This run uses the ASAP7 PDK with modified .lib files. The gates' delay, capacitance and power values were changed, so the results differ from those of the original ASAP7. The other PDK files (.lef, .gds, wire RC) are unchanged.

==> config.mk <==
export PLATFORM = asap7
export DESIGN_NAME = uart_transceiver
export DESIGN_NICKNAME = d
export VERILOG_FILES = /design/src/rtl/uart_pkg.sv /design/src/rtl/uart_baud_timer.sv /design/src/rtl/uart_transceiver.sv
export SDC_FILE = /design/constraint.sdc
export NUM_CORES = 1
export LEC_CHECK = 0
export BC_NLDM_LIB_FILES = /design/modified/asap7sc7p5t_AO_RVT_FF_nldm_211120.lib /design/modified/asap7sc7p5t_INVBUF_RVT_FF_nldm_220122.lib /design/modified/asap7sc7p5t_OA_RVT_FF_nldm_211120.lib /design/modified/asap7sc7p5t_SIMPLE_RVT_FF_nldm_211120.lib /design/modified/asap7sc7p5t_SEQ_RVT_FF_nldm_220123.lib
export BUFFER_PORTS_ARGS = -buffer_cell BUFx4_ASAP7_75t_R
export CAP_MARGIN = 5
export CORE_UTILIZATION = 55
export CORNER = BC
export DETAILED_ROUTE_END_ITERATION = 8
export GPL_TIMING_DRIVEN = 0
export HOLD_SLACK_MARGIN = 10.0
export PLACE_DENSITY = 0.86
export RECOVER_POWER = 100
export SYNTH_ARGS = -nofsm -noshare
export SYNTH_HDL_FRONTEND = slang
export SYNTH_HIERARCHICAL = 1
export SYNTH_MINIMUM_KEEP_SIZE = 0
export SYNTH_SLANG_ARGS = --single-unit
==> constraint.sdc <==
# times in ps, capacitances in fF
create_clock -name clk -period 310 [get_ports clk]
set_input_delay 62 -clock clk [delete_from_list [all_inputs] [get_ports clk]]
set_output_delay 62 -clock clk [all_outputs]
set_load 2 [all_outputs]
==> src/rtl/uart_pkg.sv <==
// rtl/uart_pkg.sv - shared types and default timing for the 8N1 UART
package uart_pkg;

  // 12 MHz clock / 115200 baud = 104 clocks per bit
  localparam int unsigned DEFAULT_BAUD_DIV = 103;
  localparam int unsigned DEFAULT_HALF_BIT = 51;
  localparam int unsigned DATA_BITS        = 8;

  typedef enum logic [1:0] {
    TX_IDLE,
    TX_START,
    TX_DATA,
    TX_STOP
  } tx_state_e;

  typedef enum logic [2:0] {
    RX_IDLE,
    RX_START,
    RX_DATA,
    RX_STOP,
    RX_WAIT_IDLE
  } rx_state_e;

endpackage

==> src/rtl/uart_baud_timer.sv <==
// rtl/uart_baud_timer.sv - bit-period counter, pulses tick_o at terminal count
// Ports: clk/rst, en_i (count enable), clr_i (sync clear to 0),
//        term_i (terminal count), tick_o (high on the terminal-count cycle).
module uart_baud_timer #(
  parameter int unsigned W = 7
) (
  input  logic         clk,
  input  logic         rst,
  input  logic         en_i,
  input  logic         clr_i,
  input  logic [W-1:0] term_i,
  output logic         tick_o
);

  logic [W-1:0] cnt_q, cnt_d;

  assign tick_o = en_i && (cnt_q == term_i);

  // Wraps to 0 on the tick so back-to-back bit periods need no extra clear.
  always_comb begin
    cnt_d = cnt_q;
    if (clr_i)       cnt_d = '0;
    else if (tick_o) cnt_d = '0;
    else if (en_i)   cnt_d = cnt_q + 1'b1;
  end

  always_ff @(posedge clk or posedge rst) begin
    if (rst) cnt_q <= '0;
    else     cnt_q <= cnt_d;
  end

endmodule

==> src/rtl/uart_transceiver.sv <==
// rtl/uart_transceiver.sv - full-duplex 8N1 UART, independent TX and RX halves
// Ports: clk/rst; tx_byte/tx_start in, txd/tx_busy out (transmitter);
//        rxd in, rx_byte/rx_valid/rx_error/rx_active out (receiver).
module uart_transceiver
  import uart_pkg::*;
#(
  parameter int unsigned BAUD_DIV = DEFAULT_BAUD_DIV,
  parameter int unsigned HALF_BIT = DEFAULT_HALF_BIT
) (
  input  logic       clk,
  input  logic       rst,
  input  logic [7:0] tx_byte,
  input  logic       tx_start,
  output logic       txd,
  output logic       tx_busy,
  input  logic       rxd,
  output logic [7:0] rx_byte,
  output logic       rx_valid,
  output logic       rx_error,
  output logic       rx_active
);

  localparam int unsigned   CW        = $clog2(BAUD_DIV + 1);
  localparam logic [CW-1:0] BAUD_TERM = CW'(BAUD_DIV);
  localparam logic [CW-1:0] HALF_TERM = CW'(HALF_BIT);
  localparam logic [2:0]    LAST_BIT  = 3'(DATA_BITS - 1);

  // ---------------- transmitter ----------------
  tx_state_e  tx_state_q, tx_state_d;
  logic [7:0] tx_shift_q, tx_shift_d;
  logic [2:0] tx_bit_q, tx_bit_d;
  logic       txd_q, txd_d;
  logic       tx_tick;

  uart_baud_timer #(.W(CW)) u_tx_timer (
    .clk    (clk),
    .rst    (rst),
    .en_i   (tx_state_q != TX_IDLE),
    .clr_i  (tx_state_q == TX_IDLE),
    .term_i (BAUD_TERM),
    .tick_o (tx_tick)
  );

  // txd is registered and computed from the next state so the pin never glitches.
  always_comb begin
    tx_state_d = tx_state_q;
    tx_shift_d = tx_shift_q;
    tx_bit_d   = tx_bit_q;
    txd_d      = txd_q;
    case (tx_state_q)
      TX_IDLE: begin
        txd_d = 1'b1;
        if (tx_start) begin
          tx_shift_d = tx_byte;
          tx_state_d = TX_START;
          txd_d      = 1'b0;
        end
      end
      TX_START: if (tx_tick) begin
        tx_state_d = TX_DATA;
        tx_bit_d   = '0;
        txd_d      = tx_shift_q[0];
      end
      TX_DATA: if (tx_tick) begin
        if (tx_bit_q == LAST_BIT) begin
          tx_state_d = TX_STOP;
          txd_d      = 1'b1;
        end else begin
          tx_bit_d   = tx_bit_q + 1'b1;
          tx_shift_d = {1'b0, tx_shift_q[7:1]};
          txd_d      = tx_shift_q[1];
        end
      end
      TX_STOP: if (tx_tick) begin
        tx_state_d = TX_IDLE;
        txd_d      = 1'b1;
      end
      default: tx_state_d = TX_IDLE;
    endcase
  end

  always_ff @(posedge clk or posedge rst) begin
    if (rst) begin
      tx_state_q <= TX_IDLE;
      tx_shift_q <= '0;
      tx_bit_q   <= '0;
      txd_q      <= 1'b1;
    end else begin
      tx_state_q <= tx_state_d;
      tx_shift_q <= tx_shift_d;
      tx_bit_q   <= tx_bit_d;
      txd_q      <= txd_d;
    end
  end

  assign txd     = txd_q;
  assign tx_busy = (tx_state_q != TX_IDLE);

  // ---------------- receiver ----------------
  rx_state_e  rx_state_q, rx_state_d;
  logic [7:0] rx_shift_q, rx_shift_d;
  logic [2:0] rx_bit_q, rx_bit_d;
  logic [7:0] rx_byte_q, rx_byte_d;
  logic       rx_valid_q, rx_valid_d;
  logic       rx_error_q, rx_error_d;
  logic       rx_s1_q, rx_s2_q;
  logic       rx_timing, rx_tick;

  assign rx_timing = (rx_state_q == RX_START) || (rx_state_q == RX_DATA) ||
                     (rx_state_q == RX_STOP);

  // The start bit uses a half-period so every later sample lands mid-bit.
  uart_baud_timer #(.W(CW)) u_rx_timer (
    .clk    (clk),
    .rst    (rst),
    .en_i   (rx_timing),
    .clr_i  (!rx_timing),
    .term_i ((rx_state_q == RX_START) ? HALF_TERM : BAUD_TERM),
    .tick_o (rx_tick)
  );

  always_comb begin
    rx_state_d = rx_state_q;
    rx_shift_d = rx_shift_q;
    rx_bit_d   = rx_bit_q;
    rx_byte_d  = rx_byte_q;
    rx_valid_d = 1'b0;
    rx_error_d = 1'b0;
    case (rx_state_q)
      RX_IDLE: if (!rx_s2_q) rx_state_d = RX_START;
      RX_START: if (rx_tick) begin
        if (!rx_s2_q) begin
          rx_state_d = RX_DATA;
          rx_bit_d   = '0;
        end else begin
          rx_state_d = RX_IDLE;  // glitch shorter than half a bit
        end
      end
      RX_DATA: if (rx_tick) begin
        rx_shift_d = {rx_s2_q, rx_shift_q[7:1]};
        if (rx_bit_q == LAST_BIT) rx_state_d = RX_STOP;
        else                      rx_bit_d   = rx_bit_q + 1'b1;
      end
      RX_STOP: if (rx_tick) begin
        if (rx_s2_q) begin
          rx_byte_d  = rx_shift_q;
          rx_valid_d = 1'b1;
          rx_state_d = RX_IDLE;
        end else begin
          rx_error_d = 1'b1;
          rx_state_d = RX_WAIT_IDLE;
        end
      end
      // A break (line held low) must not be taken as a new start bit.
      RX_WAIT_IDLE: if (rx_s2_q) rx_state_d = RX_IDLE;
      default: rx_state_d = RX_IDLE;
    endcase
  end

  always_ff @(posedge clk or posedge rst) begin
    if (rst) begin
      rx_s1_q    <= 1'b1;
      rx_s2_q    <= 1'b1;
      rx_state_q <= RX_IDLE;
      rx_shift_q <= '0;
      rx_bit_q   <= '0;
      rx_byte_q  <= '0;
      rx_valid_q <= 1'b0;
      rx_error_q <= 1'b0;
    end else begin
      rx_s1_q    <= rxd;
      rx_s2_q    <= rx_s1_q;
      rx_state_q <= rx_state_d;
      rx_shift_q <= rx_shift_d;
      rx_bit_q   <= rx_bit_d;
      rx_byte_q  <= rx_byte_d;
      rx_valid_q <= rx_valid_d;
      rx_error_q <= rx_error_d;
    end
  end

  assign rx_byte   = rx_byte_q;
  assign rx_valid  = rx_valid_q;
  assign rx_error  = rx_error_q;
  assign rx_active = (rx_state_q != RX_IDLE);

endmodule

==> asap7_excerpts/config.mk <==
# Excerpt of asap7/config.mk
# The design's config.mk overrides what is set with ?=.
export DONT_USE_CELLS          = *x1p*_ASAP7* *xp*_ASAP7*
export DONT_USE_CELLS          += SDF* ICG*
export PLACE_DENSITY ?= 0.60
export MIN_ROUTING_LAYER       ?= M2
export MIN_CLK_ROUTING_LAYER   ?= M4
export MAX_ROUTING_LAYER       ?= M7
==> asap7_excerpts/tech.lef <==
# Excerpt of asap7/lef/asap7_tech_1x_201209.lef
LAYER M1
  TYPE ROUTING ;
  DIRECTION VERTICAL ;
  PITCH 0.036 ;
  WIDTH 0.018 ;
END M1
LAYER M2
  TYPE ROUTING ;
  DIRECTION HORIZONTAL ;
  WIDTH 0.018 ;
  PITCH 0.045 0.036 ;
END M2
LAYER M3
  TYPE ROUTING ;
  DIRECTION VERTICAL ;
  PITCH 0.036 ;
  WIDTH 0.018 ;
END M3
LAYER M4
  TYPE ROUTING ;
  DIRECTION HORIZONTAL ;
  PITCH 0.048 ;
  WIDTH 0.024 ;
END M4
LAYER M5
  TYPE ROUTING ;
  DIRECTION VERTICAL ;
  PITCH 0.048 ;
  WIDTH 0.024 ;
END M5
LAYER M6
  TYPE ROUTING ;
  DIRECTION HORIZONTAL ;
  PITCH 0.064 ;
  WIDTH 0.032 ;
END M6
LAYER M7
  TYPE ROUTING ;
  DIRECTION VERTICAL ;
  PITCH 0.064 ;
  WIDTH 0.032 ;
  TYPE ROUTING ;
  DIRECTION VERTICAL ;
END M7
# Excerpt of asap7/lef/asap7sc7p5t_28_R_1x_220121a.lef
SITE asap7sc7p5t
  CLASS CORE ;
  SIZE 0.054 BY 0.270 ;
END asap7sc7p5t
==> asap7_excerpts/setRC.tcl <==
# Excerpt of asap7/setRC.tcl
# Resistance in kohm and capacitance in fF, per um of wire. Final timing uses extracted values instead.
set_layer_rc -layer M2 -resistance 4.62311E-02 -capacitance 1.84542E-01
set_layer_rc -layer M3 -resistance 3.63251E-02 -capacitance 1.53955E-01
set_layer_rc -layer M4 -resistance 2.03083E-02 -capacitance 1.89434E-01
set_layer_rc -layer M5 -resistance 1.93005E-02 -capacitance 1.71593E-01
set_layer_rc -layer M6 -resistance 1.18619E-02 -capacitance 1.76146E-01
set_layer_rc -layer M7 -resistance 1.25311E-02 -capacitance 1.47030E-01
set_wire_rc -signal -resistance 3.23151E-02 -capacitance 1.73323E-01
set_wire_rc -clock -resistance 5.13971E-02 -capacitance 1.44549E-01
==> asap7_excerpts/modified/cells.lib <==
/* modified .lib: these are not the original PDK's values */
/* An excerpt, not the whole library; the values are the modified ones that the flow read. It holds,
   for a selection of cell families, the type with the most total area after synthesis of run 1.
   Some cells of the worst setup path after synthesis of run 1 are included. Some of that path's
   arcs have their delay table, with only the index points near the path's slews and loads. Of an
   arc's conditions, only those that set its delay on the path are kept. The other tables are
   samples, cut to their first index points. Units and nominal conditions, the same in each file,
   are given once. Other cells, attributes and tables are omitted. */
/* /design/modified/asap7sc7p5t_AO_RVT_FF_nldm_211120.lib (modified) */
library (asap7sc7p5t_AO_RVT_FF_nldm_211120) {
  delay_model : table_lookup;
  capacitive_load_unit (1,ff);
  leakage_power_unit : "1pW";
  time_unit : "1ps";
  voltage_unit : "1V";
  nom_voltage : 0.77;
  lu_table_template (delay_template_7x7_x1) {
    variable_1 : input_net_transition;
    variable_2 : total_output_net_capacitance;
  }
  cell (AOI21x1_ASAP7_75t_R) {
    area : 0.11664;
    leakage_power () {
      value : 30.7012;
    }
    pin (Y) {
      direction : output;
      function : "(!A1 * !B) + (!A2 * !B)";
      max_capacitance : 23.04;
      timing () {
        related_pin : "B";
        timing_sense : negative_unate;
        timing_type : combinational;
        when : "(A1 * !A2)";
        cell_rise (delay_template_7x7_x1) {
          index_1 ("5, 10");
          index_2 ("0.36, 0.72, 1.44");
          values ( \
            "5.19997, 5.98366, 7.48153", \
            "6.35952, 7.14523, 8.66045" \
          );
        }
      }
    }
    pin (A1) {
      direction : input;
      capacitance : 1.27698;
    }
    pin (A2) {
      direction : input;
      capacitance : 1.12246;
    }
    pin (B) {
      direction : input;
      capacitance : 1.27887;
    }
  }
}
/* /design/modified/asap7sc7p5t_INVBUF_RVT_FF_nldm_220122.lib (modified) */
library (asap7sc7p5t_INVBUF_RVT_FF_nldm_211120) {
  lu_table_template (delay_template_7x7_x1) {
    variable_1 : input_net_transition;
    variable_2 : total_output_net_capacitance;
  }
  cell (BUFx2_ASAP7_75t_R) {
    area : 0.0729;
    pin (Y) {
      direction : output;
      function : "A";
      max_capacitance : 92.16;
      timing () {
        related_pin : "A";
        timing_sense : positive_unate;
        timing_type : combinational;
        cell_rise (delay_template_7x7_x1) {
          index_1 ("10, 20, 40");
          index_2 ("2.88, 5.76, 11.52");
          values ( \
            "16.0146, 19.9541, 27.4023", \
            "18.6242, 22.5537, 30.0009", \
            "22.2566, 26.1991, 33.7173" \
          );
        }
      }
    }
    pin (A) {
      direction : input;
      capacitance : 0.588583;
    }
  }
  cell (BUFx6f_ASAP7_75t_R) {
    area : 0.1458;
    leakage_power () {
      value : 166.995;
    }
    pin (Y) {
      direction : output;
      function : "A";
      max_capacitance : 184.32;
    }
    pin (A) {
      direction : input;
      capacitance : 1.35982;
    }
  }
  cell (INVx1_ASAP7_75t_R) {
    area : 0.04374;
    leakage_power () {
      value : 16.9604;
    }
    pin (Y) {
      direction : output;
      function : "!A";
      max_capacitance : 46.08;
      timing () {
        related_pin : "A";
        timing_sense : negative_unate;
        timing_type : combinational;
        cell_fall (delay_template_7x7_x1) {
          index_1 ("20, 40, 80");
          index_2 ("2.88, 5.76");
          values ( \
            "16.9435, 25.0741", \
            "22.0593, 32.1549", \
            "28.3448, 42.0397" \
          );
        }
      }
    }
    pin (A) {
      direction : input;
      capacitance : 0.663205;
    }
  }
}
/* /design/modified/asap7sc7p5t_OA_RVT_FF_nldm_211120.lib (modified) */
library (asap7sc7p5t_OA_RVT_FF_nldm_211120) {
  lu_table_template (delay_template_7x7_x1) {
    variable_1 : input_net_transition;
    variable_2 : total_output_net_capacitance;
  }
  cell (OAI21x1_ASAP7_75t_R) {
    area : 0.11664;
    leakage_power () {
      value : 65.9337;
    }
    pin (Y) {
      direction : output;
      function : "(!A1 * !A2) + (!B)";
      max_capacitance : 46.08;
      timing () {
        related_pin : "A1";
        timing_sense : negative_unate;
        timing_type : combinational;
        cell_rise (delay_template_7x7_x1) {
          index_1 ("5, 10, 20");
          index_2 ("0.72, 1.44, 2.88");
          values ( \
            "9.3014, 11.6388, 16.1613", \
            "11.138, 13.4388, 17.9751", \
            "14.2031, 17.0489, 21.9081" \
          );
        }
      }
    }
    pin (A1) {
      direction : input;
      capacitance : 1.28878;
    }
    pin (A2) {
      direction : input;
      capacitance : 1.12208;
    }
    pin (B) {
      direction : input;
      capacitance : 1.43405;
    }
  }
}
/* /design/modified/asap7sc7p5t_SIMPLE_RVT_FF_nldm_211120.lib (modified) */
library (asap7sc7p5t_SIMPLE_RVT_FF_nldm_250407) {
  lu_table_template (delay_template_7x7) {
    variable_1 : input_net_transition;
    variable_2 : total_output_net_capacitance;
  }
  power_lut_template (power_template_7x7) {
    variable_1 : input_transition_time;
    variable_2 : total_output_net_capacitance;
  }
  cell (AND2x2_ASAP7_75t_R) {
    area : 0.08748;
    cell_leakage_power : 46.6086;
    leakage_power () {
      value : 46.6086;
    }
    pin (Y) {
      direction : output;
      function : "(A * B)";
      max_capacitance : 92.16;
      timing () {
        related_pin : "B";
        timing_sense : positive_unate;
        timing_type : combinational;
        cell_fall (delay_template_7x7) {
          index_1 ("10, 20, 40, 80");
          index_2 ("1.44, 2.88");
          values ( \
            "17.1287, 19.5964", \
            "20.6466, 23.0975", \
            "25.9376, 28.5435", \
            "33.418, 36.2262" \
          );
        }
      }
      internal_power () {
        related_pin : "B";
        rise_power (power_template_7x7) {
          index_1 ("5, 10, 20");
          index_2 ("1.44, 2.88");
          values ( \
            "0.640996, 0.662401", \
            "0.631304, 0.650014", \
            "0.619106, 0.630679" \
          );
        }
      }
    }
    pin (A) {
      direction : input;
      capacitance : 0.548561;
    }
    pin (B) {
      direction : input;
      capacitance : 0.559701;
    }
  }
  cell (NAND2x1_ASAP7_75t_R) {
    area : 0.08748;
    cell_leakage_power : 30.6696;
    leakage_power () {
      value : 30.6696;
    }
    pin (Y) {
      direction : output;
      function : "(!A) + (!B)";
      max_capacitance : 46.08;
      timing () {
        related_pin : "A";
        timing_sense : negative_unate;
        timing_type : combinational;
        cell_rise (delay_template_7x7) {
          index_1 ("5, 10, 20");
          index_2 ("0.72, 1.44, 2.88");
          values ( \
            "6.7468, 8.48876, 11.8749", \
            "8.17276, 9.92513, 13.3343", \
            "10.696, 12.7811, 16.3247" \
          );
        }
      }
    }
    pin (A) {
      direction : input;
      capacitance : 1.4782;
    }
    pin (B) {
      direction : input;
      capacitance : 1.48035;
    }
  }
  cell (NOR2x1_ASAP7_75t_R) {
    area : 0.08748;
    cell_leakage_power : 28.4412;
    leakage_power () {
      value : 28.4412;
    }
    pin (Y) {
      direction : output;
      function : "(!A * !B)";
      max_capacitance : 46.08;
      timing () {
        related_pin : "A";
        timing_sense : negative_unate;
        timing_type : combinational;
        cell_rise (delay_template_7x7) {
          index_1 ("5, 10");
          index_2 ("0.72, 1.44, 2.88");
          values ( \
            "9.40427, 12.0226, 17.1436", \
            "11.0935, 13.7954, 18.942" \
          );
        }
      }
    }
    pin (A) {
      direction : input;
      capacitance : 1.11123;
    }
    pin (B) {
      direction : input;
      capacitance : 1.12627;
    }
  }
  cell (OR3x1_ASAP7_75t_R) {
    area : 0.08748;
    cell_leakage_power : 26.9385;
    leakage_power () {
      value : 26.9385;
    }
    pin (Y) {
      direction : output;
      function : "(A) + (B) + (C)";
      max_capacitance : 46.08;
    }
    pin (A) {
      direction : input;
      capacitance : 0.705991;
    }
    pin (B) {
      direction : input;
      capacitance : 0.662242;
    }
    pin (C) {
      direction : input;
      capacitance : 0.697969;
    }
  }
  cell (OR5x1_ASAP7_75t_R) {
    area : 0.11664;
    pin (Y) {
      direction : output;
      function : "(A) + (B) + (C) + (D) + (E)";
      max_capacitance : 46.08;
      timing () {
        related_pin : "E";
        timing_sense : positive_unate;
        timing_type : combinational;
        cell_fall (delay_template_7x7) {
          index_1 ("10, 20, 40");
          index_2 ("0.72, 1.44, 2.88");
          values ( \
            "32.3439, 35.5111, 40.6736", \
            "33.7983, 36.968, 42.1233", \
            "36.176, 39.3605, 44.5211" \
          );
        }
      }
    }
    pin (A) {
      direction : input;
      capacitance : 0.612727;
    }
    pin (B) {
      direction : input;
      capacitance : 0.564276;
    }
    pin (C) {
      direction : input;
      capacitance : 0.562112;
    }
    pin (D) {
      direction : input;
      capacitance : 0.56255;
    }
    pin (E) {
      direction : input;
      capacitance : 0.606581;
    }
  }
  cell (TIEHIx1_ASAP7_75t_R) {
    area : 0.04374;
    cell_leakage_power : 0.441071;
    leakage_power () {
      value : 0.441071;
    }
    pin (H) {
      direction : output;
      function : "1";
    }
  }
  cell (XOR2x2_ASAP7_75t_R) {
    area : 0.16038;
    cell_leakage_power : 61.5108;
    leakage_power () {
      value : 61.5108;
    }
    pin (Y) {
      direction : output;
      function : "(A * !B) + (!A * B)";
      max_capacitance : 92.16;
      timing () {
        related_pin : "A";
        timing_sense : non_unate;
        timing_type : combinational;
        cell_rise (delay_template_7x7) {
          index_1 ("5, 10, 20");
          index_2 ("1.44, 2.88, 5.76");
          values ( \
            "23.4709, 26.0977, 30.5693", \
            "24.9618, 27.5928, 32.0635", \
            "27.5547, 30.1879, 34.6614" \
          );
        }
      }
      internal_power () {
        related_pin : "B";
        rise_power (power_template_7x7) {
          index_1 ("5, 10, 20");
          index_2 ("1.44, 2.88, 5.76");
          values ( \
            "1.03703, 1.04786, 1.06573", \
            "1.02721, 1.04023, 1.05437", \
            "1.02165, 1.03387, 1.0497" \
          );
        }
      }
    }
    pin (A) {
      direction : input;
      capacitance : 1.36428;
    }
    pin (B) {
      direction : input;
      capacitance : 1.48198;
    }
  }
}
/* /design/modified/asap7sc7p5t_SEQ_RVT_FF_nldm_220123.lib (modified) */
library (asap7sc7p5t_SEQ_RVT_FF_nldm_220123) {
  lu_table_template (delay_template_7x7) {
    variable_1 : input_net_transition;
    variable_2 : total_output_net_capacitance;
  }
  power_lut_template (passive_power_template_7x1) {
    variable_1 : input_transition_time;
  }
  cell (DFFASRHQNx1_ASAP7_75t_R) {
    area : 0.37908;
    leakage_power () {
      value : 108.682;
    }
    pin (QN) {
      direction : output;
      function : "IQN";
      max_capacitance : 46.08;
      timing () {
        related_pin : "CLK";
        timing_sense : non_unate;
        timing_type : rising_edge;
        cell_rise (delay_template_7x7) {
          index_1 ("5, 10");
          index_2 ("0.72, 1.44");
          values ( \
            "33.9884, 37.2377", \
            "35.3823, 38.6409" \
          );
        }
      }
    }
    pin (CLK) {
      direction : input;
      capacitance : 0.467931;
      internal_power () {
        when : "(!D * !RESETN * !SETN * !QN)";
        rise_power (passive_power_template_7x1) {
          index_1 ("5, 10, 20");
          values ( \
            "0.324465, 0.31977, 0.315223" \
          );
        }
      }
    }
    pin (D) {
      direction : input;
      capacitance : 0.579789;
    }
    pin (RESETN) {
      direction : input;
      capacitance : 0.746705;
    }
    pin (SETN) {
      direction : input;
      capacitance : 1.08295;
    }
    ff (IQN,IQNN) {
      clear : "!SETN";
      clocked_on : "CLK";
      next_state : "!D";
      preset : "!RESETN";
    }
  }
}
Results with the modified .lib:
# Word-level counts from Yosys, hierarchy flattened
# Index checks and enable logic that the tools add are counted.
# totals
reg_bits	54
input_bits	12
out_inout_bits	13
wordCells	109
# op_classes
add_sub_neg	4
n_eq_ne	25
n_mux	46
reduce_logical	20
# ops
op	count
2-to-1 mux 3 bit	14
2-to-1 mux 7 bit	6
!= test 2 bit (second input constant)	13
2-to-1 mux 8 bit	3
case mux 8 bit (2 select lines)	1
case mux 3 bit (5 select lines)	1
adder 7 x 1 -> 7 bit (second input constant)	2
2-to-1 mux 2 bit	6
case mux 3 bit (2 select lines)	2
2-to-1 mux 1 bit	11
AND reduction 5 bit	2
== test 3 bit (second input constant)	3
case mux 2 bit (4 select lines)	1
AND reduction 4 bit	2
nonzero test 2 bit	4
== test 7 bit	1
== test 7 bit (second input constant)	1
adder 3 x 1 -> 3 bit (second input constant)	2
== test 3 x 2 -> 1 bit (second input constant)	2
AND reduction 3 bit	2
AND reduction 6 bit	1
nonzero test 3 bit	2
== test 2 bit (second input constant)	2
case mux 1 bit (4 select lines)	1
other kinds (8)	10

# Longest topological paths before layout
# Gate-level depths: netlist of run 1.
# logic_depth
depth_word	6
ltp_mapped	13
mapped_depth_nobuf	10

# By module
# The synthesis of run 1 kept the hierarchy.
# by_module_without_submodules
module	instances	cells_each	area_per_inst_um2	seq_area_each_um2
uart_transceiver	1	219	31.770	15.163
uart_baud_timer	2	49	7.567	2.654

# Worst setup path before layout of run 1
# No wires, ideal clock.
# synth_path
path_kind	register to register
start	reg rx_state_q[1]
end	reg rx_byte_q[1] (netlist: rx_byte[1])
setup_time_ps	13.7
t_arrival_ps	297.1
required_time_ps	296.3
slack_ps	-0.8
path_stages_with_launch	13
path_buffers	3
synth_period_minus_slack_ps	310.8
path_cell_list	DFFASRHQNx1 -> BUFx2 -> AND3x1 -> INVx1 -> AND2x2 -> NOR2x1 -> AND5x1 -> BUFx3 -> INVx2 -> OR5x1 -> BUFx3 -> AND2x2 -> AOI21x1
# synth_between
elab_chain_len	5
word_cells_on_any_way	9
cone_classes	eq/ne: 4; mux: 1; reduce/logical: 4
# synth_rtl
element	line_no	text
start: declaration	uart_transceiver.sv:100	rx_state_e rx_state_q, rx_state_d;
start signal: assignment	uart_transceiver.sv:173	rx_state_q <= rx_state_d;
== test 3 x 1 -> 1 bit or == test 3 x 2 -> 1 bit (tied branches)	uart_transceiver.sv:109, uart_transceiver.sv:118	
2-to-1 mux 7 bit or logical OR 1 bit (tied branches)	uart_transceiver.sv:118, uart_transceiver.sv:109	
== test 7 bit or logical OR 1 bit (tied branches)	uart_baud_timer.sv:17, uart_transceiver.sv:109	
logical AND 1 bit *	uart_baud_timer.sv:17	assign tick_o = en_i && (cnt_q == term_i);
named net rx_tick	uart_transceiver.sv:107	logic rx_timing, rx_tick;
AND reduction 3 bit (no source line) *	--	
end signal: assignment	uart_transceiver.sv:176	rx_byte_q <= rx_byte_d;
end: declaration	uart_transceiver.sv:103	logic [7:0] rx_byte_q, rx_byte_d;
# The timed path passes the listed nets; every way through them passes the cells marked *.
# A chain may end at the register's enable or synchronous reset.

# Final worst setup path of run 1
# layout_path
start	reg rx_state_q[0]
end	reg rx_byte_q[6] (netlist: rx_byte[6])
# The elaborated chain is that of the path after synthesis.

# The excerpt's cells in the synthesized netlist of run 1
# synth_cell_usage
cell_type	count	total_area_um2
DFFASRHQNx1	54	20.470
XOR2x2	15	2.406
AND2x2	24	2.100
AOI21x1	18	2.100
INVx1	38	1.662
NAND2x1	17	1.487
OAI21x1	12	1.400
OR3x1	16	1.400
BUFx6f	8	1.166
NOR2x1	11	0.962
OR5x1	4	0.467
BUFx2	5	0.364
TIEHIx1	3	0.131
types not in the excerpt (27)	92	10.789
all cells	317	46.904

# Slew, load and delay along the worst setup path after synthesis of run 1
# No wires, ideal clock.
# synth_launch
path_kind	register to register
launch_clk_at_ps	0.0
# synth_path_arcs
cell_type	arc	edges	input_transition_ps	load_cap_fF	cell_delay_ps
DFFASRHQNx1	CLK->QN	rise->rise	0.0	1.24	34.9
BUFx2	A->Y	rise->rise	15.7	8.78	25.3
AND3x1	B->Y	rise->rise	27.8	4.17	34.5
INVx1	A->Y	rise->fall	31.9	4.41	24.9
AND2x2	B->Y	fall->fall	32.8	1.67	24.4
NOR2x1	A->Y	fall->rise	9.4	0.54	10.2
AND5x1	E->Y	rise->rise	12.4	0.71	33.2
BUFx3	A->Y	rise->rise	13.5	6.20	18.3
INVx2	A->Y	rise->fall	15.0	5.33	14.2
OR5x1	E->Y	fall->fall	18.9	0.71	33.6
BUFx3	A->Y	fall->fall	11.5	6.99	18.8
AND2x2	B->Y	fall->fall	14.2	1.28	18.3
AOI21x1	B->Y	fall->rise	7.7	0.58	6.3
# synth_capture
t_arrival_ps	297.1
required_time_ps	296.3
slack_ps	-0.8

Results with the modified .lib:
==> results of run 1 <==
==> report_power, final <==
group / switching [mW] / internal, mW
Clock: 0.0796 / 0.0483
Sequential: 0.0442 / 0.277
Combinational: 0.170 / 0.166
Total: 0.294 / 0.491
==> layout make-up <==
| cell class | instances | share of cell area |
|---|---|---|
| Tie cell | 68 | 0.05366 |
| Clock inverter | 1 | 0.001315 |
| Clock buffer | 7 | 0.01499 |
| Multi-Input combinational cell | 200 | 0.4093 |
| Inverter | 42 | 0.03577 |
| Buffer | 17 | 0.03393 |
| Sequential cell | 54 | 0.3693 |
| Tap cell | 66 | 0.03472 |
| Timing Repair Buffer | 26 | 0.04708 |
==> worst reg2reg max path: cells and delay by family (launching register included) <==
| family | cells | stage delay (ps) |
|---|---|---|
| simple gates | 6 | 146 |
| buf+inv | 6 | 90 |
| flops | 1 | 43 |
| compound gates | 1 | 7 |
==> cells by family after synthesis <==
kind of cell / share of synthesized area
simple gates: 0.2431
compound gates: 0.1585
buf+inv: 0.08237
flops: 0.4364
xor+xnor: 0.07585
other cells: 0.003730
==> placed cells by master, fill, tap and decap left out, drive strengths merged <==
| cell type | netlist | final |
|---|---|---|
| TIEHI | 3 | 64 |
| DFFASRHQN | 54 | 54 |
| BUF | 17 | 50 |
| INV | 42 | 43 |
| AND2 | 28 | 28 |
| AND3 | 22 | 22 |
| AOI21 | 18 | 18 |
| NAND2 | 18 | 18 |
| OR3 | 17 | 17 |
| XOR2 | 15 | 15 |
| OAI21 | 12 | 12 |
| AO21 | 11 | 11 |
| OA21 | 11 | 11 |
| NOR2 | 11 | 11 |
| OR4 | 7 | 7 |
| XNOR2 | 7 | 7 |
| OR5 | 4 | 4 |
| TIELO | 1 | 4 |
| AND4 | 3 | 3 |
| OA31 | 3 | 3 |
| AOI22 | 2 | 2 |
| AO31 | 2 | 2 |
| NOR3 | 2 | 2 |
| AND5 | 2 | 2 |
| NAND3 | 1 | 1 |
| AO32 | 1 | 1 |
| OR2 | 1 | 1 |
| AOI211 | 1 | 1 |
| OAI22 | 1 | 1 |
==> sequential cells by signal, summed over array words and instances (netlist names) <==
name,cells
rx_byte,8
rx_shift_q,8
tx_shift_q,8
u_rx_timer/cnt_q,7
u_tx_timer/cnt_q,7
rx_bit_q,3
rx_state_q,3
tx_bit_q,3
tx_state_q,2
rx_error,1
rx_s1_q,1
rx_s2_q,1
rx_valid,1
txd,1
==> metrics by stage <==
stage          cell area, um2  std cells
2_1_floorplan           49.72        381
3_3_place_gp            54.09        471
3_5_place_dp            54.09        471
4_1_cts                 55.30        479
5_1_grt                 55.43        481
6_report                55.43        481
==> worst min path at each step <==
stage,endpoint,slack [ps],cells after the start
finish,rx_s1_q,22,1
global route,rx_s1_q,19,1
CTS,rx_s1_q,22,1
detailed placement,rx_s2_q,31,1
global placement,rx_s2_q,30,1
floorplan,rx_s2_q,30,1
==> repair_timing <==
action,4_1_cts,5_1_grt
setup endpoints to repair,12,11
gates resized for setup,4,4
setup buffers,0,2
endpoints found under the hold margin,0,0
hold buffers,0,0
gates cloned,0,0
pin swaps,0,0
==> metal layers <==
layer,track usage,part of all wire
M3,0.1576,0.54
M6,0,0
M7,0,0
M4,0.01937,0.068
M5,0.01609,0.017
M2,0.1573,0.37
==> results.md, run 1 <==
- Status: finished, final reports clean
- Slew @ Worst Pin: 283.3 ps
- Fin Setup TNS: 0 ps
- Inserted Clock Buffers: 5
- WS Path Type: flip-flop to flip-flop
- Core area: 81.79 um2
- Min cycle time layout: 297.8 ps
- Clock Tree Root: BUFx2
- Dpl ws: -10.04 ps
- Post-synth top flop: DFFASRHQNx1
- Synth area leader: DFFASRHQNx1
- Synth top area share: 0.4364
- CP cell instances: BUFx4f -> INVx4 -> AND3x4 -> INVx3 -> AND2x2 -> NOR2x1 -> AND5x1 -> BUFx3 -> INVx3 -> OR5x1 -> BUFx3 -> AND2x2 -> AOI21x1
- Initial core utilization: 0.5734
- Reg2Reg Launch Point: rx_state_q[0]
- R2R setup slack: 12 ps
- DR pass1 iterations: 3
- Largest net degree at the start of global routing: 41
- Share of cells above drive strength 1: 0.3277
- Reg2Reg Capture Point: rx_byte[6]
- FP Rows: 33
- Total GRT Usage: 0.07211
- First-pass GRT wire length: 1209 um
- Drt drc: 0
- Worst IR Drop VDD: 5.103 mV
- Core Util, Final: 0.6777
- Worst Setup Slack, final: 12.18 ps
- WL M2: 258 um
- ANT nets after route: 0
- Layout area overhead: 18.18%
- CP endpoint kind: flip-flop
- Worst Hold Launch: rxd
- Register area share after synthesis: 0.4364
- Reg clk slew, reported paths: 32 ps
- Stages on the worst setup path: 13
- Pwr dens: 14,170 mW/mm2
- Crit path from: rx_state_q[0]
- Peak Freq: 3358 MHz
- Startpoint Class: flip-flop
- Slowest cell delay on critical path: 43 ps
- Nets: 426
- Required time of the critical path: 338 ps
- Io pins: 25
- Vias in the first global route: 2,801
- Final WL: 691 um
- M3 wire length: 374 um
- M4 Routed Length: 47 um
- H-tree depth: 2
- Vias: 2,903
- Leading cell types by count after synthesis: DFFASRHQNx1 (54), INVx1 (38), AND2x2 (24), AOI21x1 (18), NAND2x1 (17)
- Synth top area cells: DFFASRHQNx1 (44%), XOR2x2 (5.1%), AND2x2 (4.5%)
- Iteration-0 DRC count of the detailed router: 55
- Lkg Pwr: 17.87 nW
- Cells after Synth: 317
- Arrival time worst endpoint: 326 ps
- Clock buffer depth: 2
- TritonCTS Sinks: 54
- Chip Width: 11.23 um
- Post-synthesis area per instance: 0.1480 um2
- Vias/cell: 6.035
- Mapped Area: 46.90 um2
- Die height: 11.23 um
- Critical Path Slowest Stage Cell: DFFASRHQNx1
- Slew Limit Headroom: 0.1145
- Synth unique cells: 40
- CTS tree: built
- Hold WC Path Type: input pin to flip-flop
- Filler cell count: 418
- Post-synthesis async set-or-reset flop share: 1.000
- Final Cycle Share: 0.9607
- Critical path's top delay family: simple AND/OR/NAND/NOR gates
- Max Cap Viol: 0
- Routed len/inst: 1.437 um
- Total power: 785.7 uW
- Clock latency on the worst-skew pair: 41 ps
- ANT cells: 0
- Area of the multi-input gates: 22.69 um2
- Most frequent cell after synthesis: DFFASRHQNx1
- Worst setup path end: rx_byte[6]
- Sequential Area: 20.47 um2
- Yosys reg bits: 54
- CP Max Fanout: 9
- Die area: 126.2 um2
- RSZ-0062 raised after global routing: no
- Post-DP HPWL: 529.9 um
- Final hold slack: 21.77 ps
- Slew Viols, Final: 0
- R2R depth: 13
- Port Buffers: 24
- Final setup viols: 0
- Final Skew: 4.199 ps
- Synthesis Warnings: 34
- Final Hold Violating Endpoints: 0
- Buf/Inv on CP: 6
- Gr ovfl total: 0
- RePlAce Congestion: 0.5291
No activity file was read; power rests on OpenSTA's default activity.
==> inputs of run 2 (changes only) <==
--- a/config.mk
+++ b/config.mk
@@ -8,15 +8,16 @@
 export BC_NLDM_LIB_FILES = /design/modified/asap7sc7p5t_AO_RVT_FF_nldm_211120.lib /design/modified/asap7sc7p5t_INVBUF_RVT_FF_nldm_220122.lib /design/modified/asap7sc7p5t_OA_RVT_FF_nldm_211120.lib /design/modified/asap7sc7p5t_SIMPLE_RVT_FF_nldm_211120.lib /design/modified/asap7sc7p5t_SEQ_RVT_FF_nldm_220123.lib
 export BUFFER_PORTS_ARGS = -buffer_cell BUFx4_ASAP7_75t_R
 export CAP_MARGIN = 5
-export CORE_UTILIZATION = 55
+export CORE_UTILIZATION = 61
 export CORNER = BC
 export DETAILED_ROUTE_END_ITERATION = 8
 export GPL_TIMING_DRIVEN = 0
 export HOLD_SLACK_MARGIN = 10.0
-export PLACE_DENSITY = 0.86
+export PLACE_DENSITY = 0.9
 export RECOVER_POWER = 100
 export SYNTH_ARGS = -nofsm -noshare
 export SYNTH_HDL_FRONTEND = slang
 export SYNTH_HIERARCHICAL = 1
 export SYNTH_MINIMUM_KEEP_SIZE = 0
 export SYNTH_SLANG_ARGS = --single-unit
+export TNS_END_PERCENT = 20
==> constraint.sdc (replaced) <==
# times in ps, capacitances in fF
create_clock -name clk -period 330 [get_ports clk]
set_input_delay 66 -clock clk [delete_from_list [all_inputs] [get_ports clk]]
set_output_delay 66 -clock clk [all_outputs]
set_load 2 [all_outputs]
Results with the modified .lib:
==> results.md, run 2 (synthesis results as in run 1) <==
- Clock Tree Root: BUFx2
- Total power: 713.2 uW (-9.2%)
- RSZ-0062 raised after global routing: no
- Post-route insts no fill: 476 (-1.0%)
- Slew Viols, Final: 0 (unchanged)
- Final WL: 666 um (-3.6%)
- Startpoint Class: flip-flop
- Final Hold Violating Endpoints: 0 (unchanged)
- Io pins: 25 (unchanged)
- Layer carrying the most global-route usage: M2
- Total GRT Usage: 0.07805 (+0.005941)
- Critical Path Slowest Stage Cell: AND5x1
- Share of cells above drive strength 1: 0.3180 (-0.009750)
- Drt drc: 0 (unchanged)
- Dpl ws: 2.126 ps (+12.17 ps)
- CP cell instances: BUFx2 -> BUFx2 -> AND2x2 -> INVx1 -> AND5x1 -> NAND2x2 -> OA31x2 -> BUFx6f -> NAND2x1 -> OA21x2
- DR pass1 iterations: 3 (unchanged)
- Commonest non-fill, non-tap cell in the layout: TIEHIx1
- M2 GRT Util: 0.1735 (+0.01622)
- FP Rows: 32 (-3.0%)
- Routed len/inst: 1.399 um (-2.6%)
- GR Util M4: 0.01829 (-0.001075)
- Most used cell, CP: BUFx2
- Hold Buf Count CTS: 0 (unchanged)
- WS Path Type: flip-flop to flip-flop
- Status: finished, final reports clean
- Reg clk slew, reported paths: 31 ps (about the same)
- Most frequent cells in the layout: TIEHIx1 (64), DFFASRHQNx1 (54), INVx1 (37)
- RePlAce Congestion: 0.5376 (+1.6%)
- Crit path from: tx_state_q[1]
- Iteration-0 DRC count of the detailed router: 74 (+35%)
- Lkg Pwr: 17.41 nW (-2.6%)
- Final Cycle Share: 0.9647 (+0.003982)
- Max Cap Viol: 0 (unchanged)
- Buf/Inv on CP: 4 (-2)
- Core area: 75.12 um2 (-8.2%)
- CTS tree: built
- Required time of the critical path: 358 ps (+20 ps)
- TritonCTS Sinks: 54 (unchanged)
- Inserted Clock Buffers: 5 (unchanged)
- R2R setup slack: 12 ps (about the same)
- Die area: 116.0 um2 (-8.1%)
- Min cycle time layout: 318.3 ps (+20.53 ps)
- Worst Setup Slack, final: 11.65 ps (-0.5283 ps)
- Hold WC Path Type: flip-flop to flip-flop
- Final setup viols: 0 (unchanged)
- Stages on the worst setup path: 10 (-3)
- CP Max Fanout: 10 (+1)
- Port Buffers: 24 (unchanged)
- Reg2Reg Capture Point: tx_shift_q[2]
- Largest net degree at the start of global routing: 41 (unchanged)
- Gr ovfl total: 0 (unchanged)
- Placed cells: 469 (-0.42%)
- Core Util, Final: 0.7267 (+0.04899)
- GR Layer Usage M3: 0.1678 (+0.01017)
- ANT cells: 0 (unchanged)
- Arrival time worst endpoint: 347 ps (+21 ps)
- Reg2Reg Launch Point: tx_state_q[1]
- Critical path's top delay family: simple AND/OR/NAND/NOR gates
- Vias in the first global route: 2,771 (-1.1%)
- Layout area overhead: 16.38%
- Slowest cell delay on critical path: 51 ps (+8 ps)
- CP endpoint kind: flip-flop
- Clock latency on the worst-skew pair: 41 ps (about the same)
- Final Skew: 4.521 ps (+0.3222 ps)
- R2R depth: 10 (-3)
- Post-DP HPWL: 511.5 um (-3.5%)
- Chip Width: 10.77 um (-4.1%)
- Die height: 10.77 um (-4.1%)
- H-tree depth: 2 (unchanged)
- Worst setup path end: tx_shift_q[2]
- Fin Setup TNS: 0 ps (unchanged)
- ANT nets after route: 0 (unchanged)
- Nets: 424 (-0.47%)
- Clock buffer depth: 2 (unchanged)
- Initial core utilization: 0.6244 (+0.05098)
- Vias: 2,897 (-0.21%)
- Worst IR Drop VDD: 4.424 mV (-13%)
- Slew @ Worst Pin: 290.1 ps (+6.766 ps)
- Pwr dens: 13,070 mW/mm2 (-7.8%)
- First-pass GRT wire length: 1185 um (-2.0%)
- Peak Freq: 3141 MHz (-6.4%)
- Slew Limit Headroom: 0.09340 (-0.02114)
- Vias/cell: 6.086 (+0.84%)
-- run 2: timing repair --
item	in CTS	in global routing
setup buffers	0	0
resized for setup	1	1
pin swaps	0	0
endpoints found under the setup margin	8	8
-- run 2: final cells by class --
type / instances / area (um2)
Clock buffer: 6 / 0.5395
Timing Repair Buffer: 24 / 2.449
Fill cell: 390 / 20.53
Tap cell: 64 / 1.866
Multi-Input combinational cell: 200 / 22.41
Buffer: 17 / 1.837
Sequential cell: 54 / 20.47
Clock inverter: 1 / 0.07290
Tie cell: 68 / 2.974
Inverter: 42 / 1.968
-- run 2: worst min path at each step --
stage          startpoint      end  slack, ps  cells after the start
2_1_floorplan     rx_s1_q  rx_s2_q         30                      1
3_3_place_gp      rx_s1_q  rx_s2_q         30                      1
3_5_place_dp      rx_s1_q  rx_s2_q         30                      1
4_1_cts               rxd  rx_s1_q         27                      1
5_1_grt               rxd  rx_s1_q         25                      1
6_report          rx_s1_q  rx_s2_q         27                      1
-- run 2: metal layers --
metal / up-vias / routed length (um)
M6: 0 / 0
M3: 128 / 355
M5: 0 / 12
M2: 1598 / 238
M4: 15 / 59
M1: 1156 / -
M7: - / 0
-- run 2: report_power, final --
part / internal [mW] / switching, mW
sequential: 0.260 / 0.0417
clock: 0.0257 / 0.0722
combinational: 0.156 / 0.157
total: 0.442 / 0.271
-- run 2: metrics by stage --
step           instance area (um2)  hold slack (ps)
2_1_floorplan                49.70            29.55
3_3_place_gp                 54.02            30.06
3_5_place_dp                 54.02            29.91
4_1_cts                      54.65            26.52
5_1_grt                      54.59            24.56
6_report                     54.59            26.57
-- run 2: worst register-to-register path, stage delays in order (launching register included) --
cell and delay [ps]:
DFFASRHQNx1 39, BUFx2 22, BUFx2 28, AND2x2 31
INVx1 28, AND5x1 51, NAND2x2 18, OA31x2 38
BUFx6f 23, NAND2x1 9, OA21x2 21
==> inputs of run 3 (changes only) <==
--- a/config.mk
+++ b/config.mk
@@ -11,7 +11,6 @@
 export CORE_UTILIZATION = 61
 export CORNER = BC
 export DETAILED_ROUTE_END_ITERATION = 8
-export GPL_TIMING_DRIVEN = 0
 export HOLD_SLACK_MARGIN = 10.0
 export PLACE_DENSITY = 0.9
 export RECOVER_POWER = 100
==> constraint.sdc (replaced) <==
# times in ps, capacitances in fF
create_clock -name clk -period 306 [get_ports clk]
set_input_delay 61.2 -clock clk [delete_from_list [all_inputs] [get_ports clk]]
set_output_delay 61.2 -clock clk [all_outputs]
set_load 2 [all_outputs]
Results with the modified .lib:
==> results.md, run 3 (synthesis results as in run 1) <==
- RSZ-0062 raised after global routing: no
- Final Hold Violating Endpoints: 0 (unchanged)
- Port Buffers: 24 (unchanged)
- Status: finished, final reports clean
- Total power: 783.0 uW (+9.8%)
- Clock latency on the worst-skew pair: 43 ps (+3 ps)
- Inserted Clock Buffers: 5 (unchanged)
- Most frequent cells in the layout: TIEHIx1 (64), DFFASRHQNx1 (54), INVx1 (37)
- Vias/cell: 6.252 (+2.7%)
- Fin Setup TNS: 0 ps (unchanged)
- Required time of the critical path: 336 ps (-23 ps)
- Placed cells: 460 (-1.9%)
- Largest net degree at the start of global routing: 28 (-32%)
- Core Util, Final: 0.7160 (-0.01067)
- Slew Viols, Final: 0 (unchanged)
- R2R depth: 10 (unchanged)
- Core area: 75.12 um2 (unchanged)
- Worst IR Drop VDD: 5.999 mV (+36%)
- Slew Limit Headroom: 0.6672 (+0.5738)
- Post-route insts no fill: 468 (-1.7%)
- Peak Freq: 3399 MHz (+8.2%)
- TritonCTS Sinks: 54 (unchanged)
- Drt drc: 0 (unchanged)
- Post-CTS Repair Setup Buffers: 0 (unchanged)
- Placed Area: 52.82 um2 (-2.2%)
- ANT cells: 0 (unchanged)
- Worst Hold Launch: rxd
- R2R setup slack: 12 ps (about the same)
- Share of cells above drive strength 1: 0.3045 (-0.01351)
- Hold path depth: 1 (unchanged)
- Gr ovfl total: 0 (unchanged)
- Vias in the first global route: 2,845 (+2.7%)
- Final Skew: 4.928 ps (+0.4060 ps)
- Vias: 2,926 (+1.0%)
- Clock Tree Root: BUFx2
- Final Instance Area: 53.79 um2 (-1.5%)
- Iteration-0 DRC count of the detailed router: 69 (-6.8%)
- Reg2Reg Launch Point: rx_state_q[0]
- Post-DP HPWL: 526.3 um (+2.9%)
- End of the worst hold path: rx_s1_q
- CP endpoint kind: flip-flop
- Lkg Pwr: 16.53 nW (-5.0%)
- Critical Path Slowest Stage Cell: OR5x2
- Final setup viols: 0 (unchanged)
- Initial core utilization: 0.6244 (unchanged)
- Max Cap Viol: 0 (unchanged)
- First-pass GRT wire length: 1219 um (+2.9%)
- CP Max Fanout: 9 (-1)
- RePlAce Congestion: 0.5228 (-2.8%)
- Final Cycle Share: 0.9616 (-0.003094)
- DR pass1 iterations: 3 (unchanged)
- Final WL: 697 um (+4.7%)
- Min cycle time layout: 294.2 ps (-24.10 ps)
- Startpoint Class: flip-flop
- Pwr dens: 14,560 mW/mm2 (+11%)
- Clock buffer depth: 2 (unchanged)
- Reg2Reg Capture Point: rx_byte[6]
- Total GRT Usage: 0.08111 (+0.003059)
- Die area: 116.0 um2 (unchanged)
- Reg clk slew, reported paths: 37 ps (+6 ps)
- H-tree depth: 2 (unchanged)
- CTS tree: built
- Commonest non-fill, non-tap cell in the layout: TIEHIx1
- Layout area overhead: 14.67%
- Die height: 10.77 um (unchanged)
- FP Rows: 32 (unchanged)
- Slowest cell delay on critical path: 54 ps (+4 ps)
- Chip Width: 10.77 um (unchanged)
- Routed len/inst: 1.489 um (+6.4%)
- Hold WC Path Type: input pin to flip-flop
- Slew @ Worst Pin: 106.5 ps (-183.6 ps)
- Io pins: 25 (unchanged)
- WS Path Type: flip-flop to flip-flop
- CP cell instances: INVx4 -> AND3x1 -> INVx2 -> AND2x2 -> NOR2x1 -> AND5x1 -> INVx2 -> OR5x2 -> AND2x2 -> AOI21x1
- Arrival time worst endpoint: 324 ps (-23 ps)
- ANT nets after route: 0 (unchanged)
- Nets: 415 (-2.1%)
run 3: cell types whose count changed in the layout (fill, tap and decap cells not counted), sizes merged:
| cell | delta |
|---|---|
| BUF | -9 |
| INV | +1 |
run 3: worst max-delay path by stage:
stage	endpoint	cells after the start	slack [ps]	from
finish	rx_byte[6]	10	12	rx_state_q[0]
global placement	rx_byte[1]	10	18	rx_state_q[0]
global route	rx_byte[4]	10	5	rx_state_q[0]
floorplan	rx_byte[1]	12	4	rx_state_q[1]
detailed placement	rx_byte[4]	10	14	rx_state_q[0]
CTS	rx_byte[4]	10	7	rx_state_q[0]
run 3: cell type report:
cell class,count,area [um2]
multi-input cells,200,22.41
well taps,64,1.866
clock buffers,6,0.8019
inverters,42,1.968
tie cells,68,2.974
fillers,392,21.33
clock inverters,2,0.1895
repair buffers,32,3.106
flip-flops and latches,54,20.47
run 3: critical path, delay by kind of cell (launching register included):
| family | cells | cell delay [ps] |
|---|---|---|
| AOI/OAI and AO/OA | 1 | 7 |
| and+or+nand+nor | 6 | 175 |
| buffers and inverters | 3 | 45 |
| DFF | 1 | 51 |
run 3: repair_timing:
action	CTS	global route
gates resized for setup	0	1
setup endpoints to repair	0	8
hold buffers	0	0
run 3: per-layer routing:
metal	GRT usage	vias to the layer above	routed length, um
M1	-	1139	-
M2	0.1764	1629	251
M3	0.1706	146	366
M4	0.02582	12	63
M5	0.02385	0	15
M6	0	0	0
M7	0	-	0
run 3: through the flow:
stage / hold WS [ps] / setup WS [ps]
global route: 15.73 / 4.710
global placement: 30.34 / 18.50
floorplan: 29.55 / 3.527
CTS: 18.53 / 6.677
detailed placement: 30.58 / 13.51
finish: 19.65 / 11.75
run 3: power breakdown:
group / switching, mW / leakage [nW] / internal (mW) / total (mW)
Clock: 0.0893 / 0.508 / 0.0509 / 0.140
Sequential: 0.0641 / 3.76 / 0.280 / 0.344
Combinational: 0.145 / 12.3 / 0.154 / 0.299
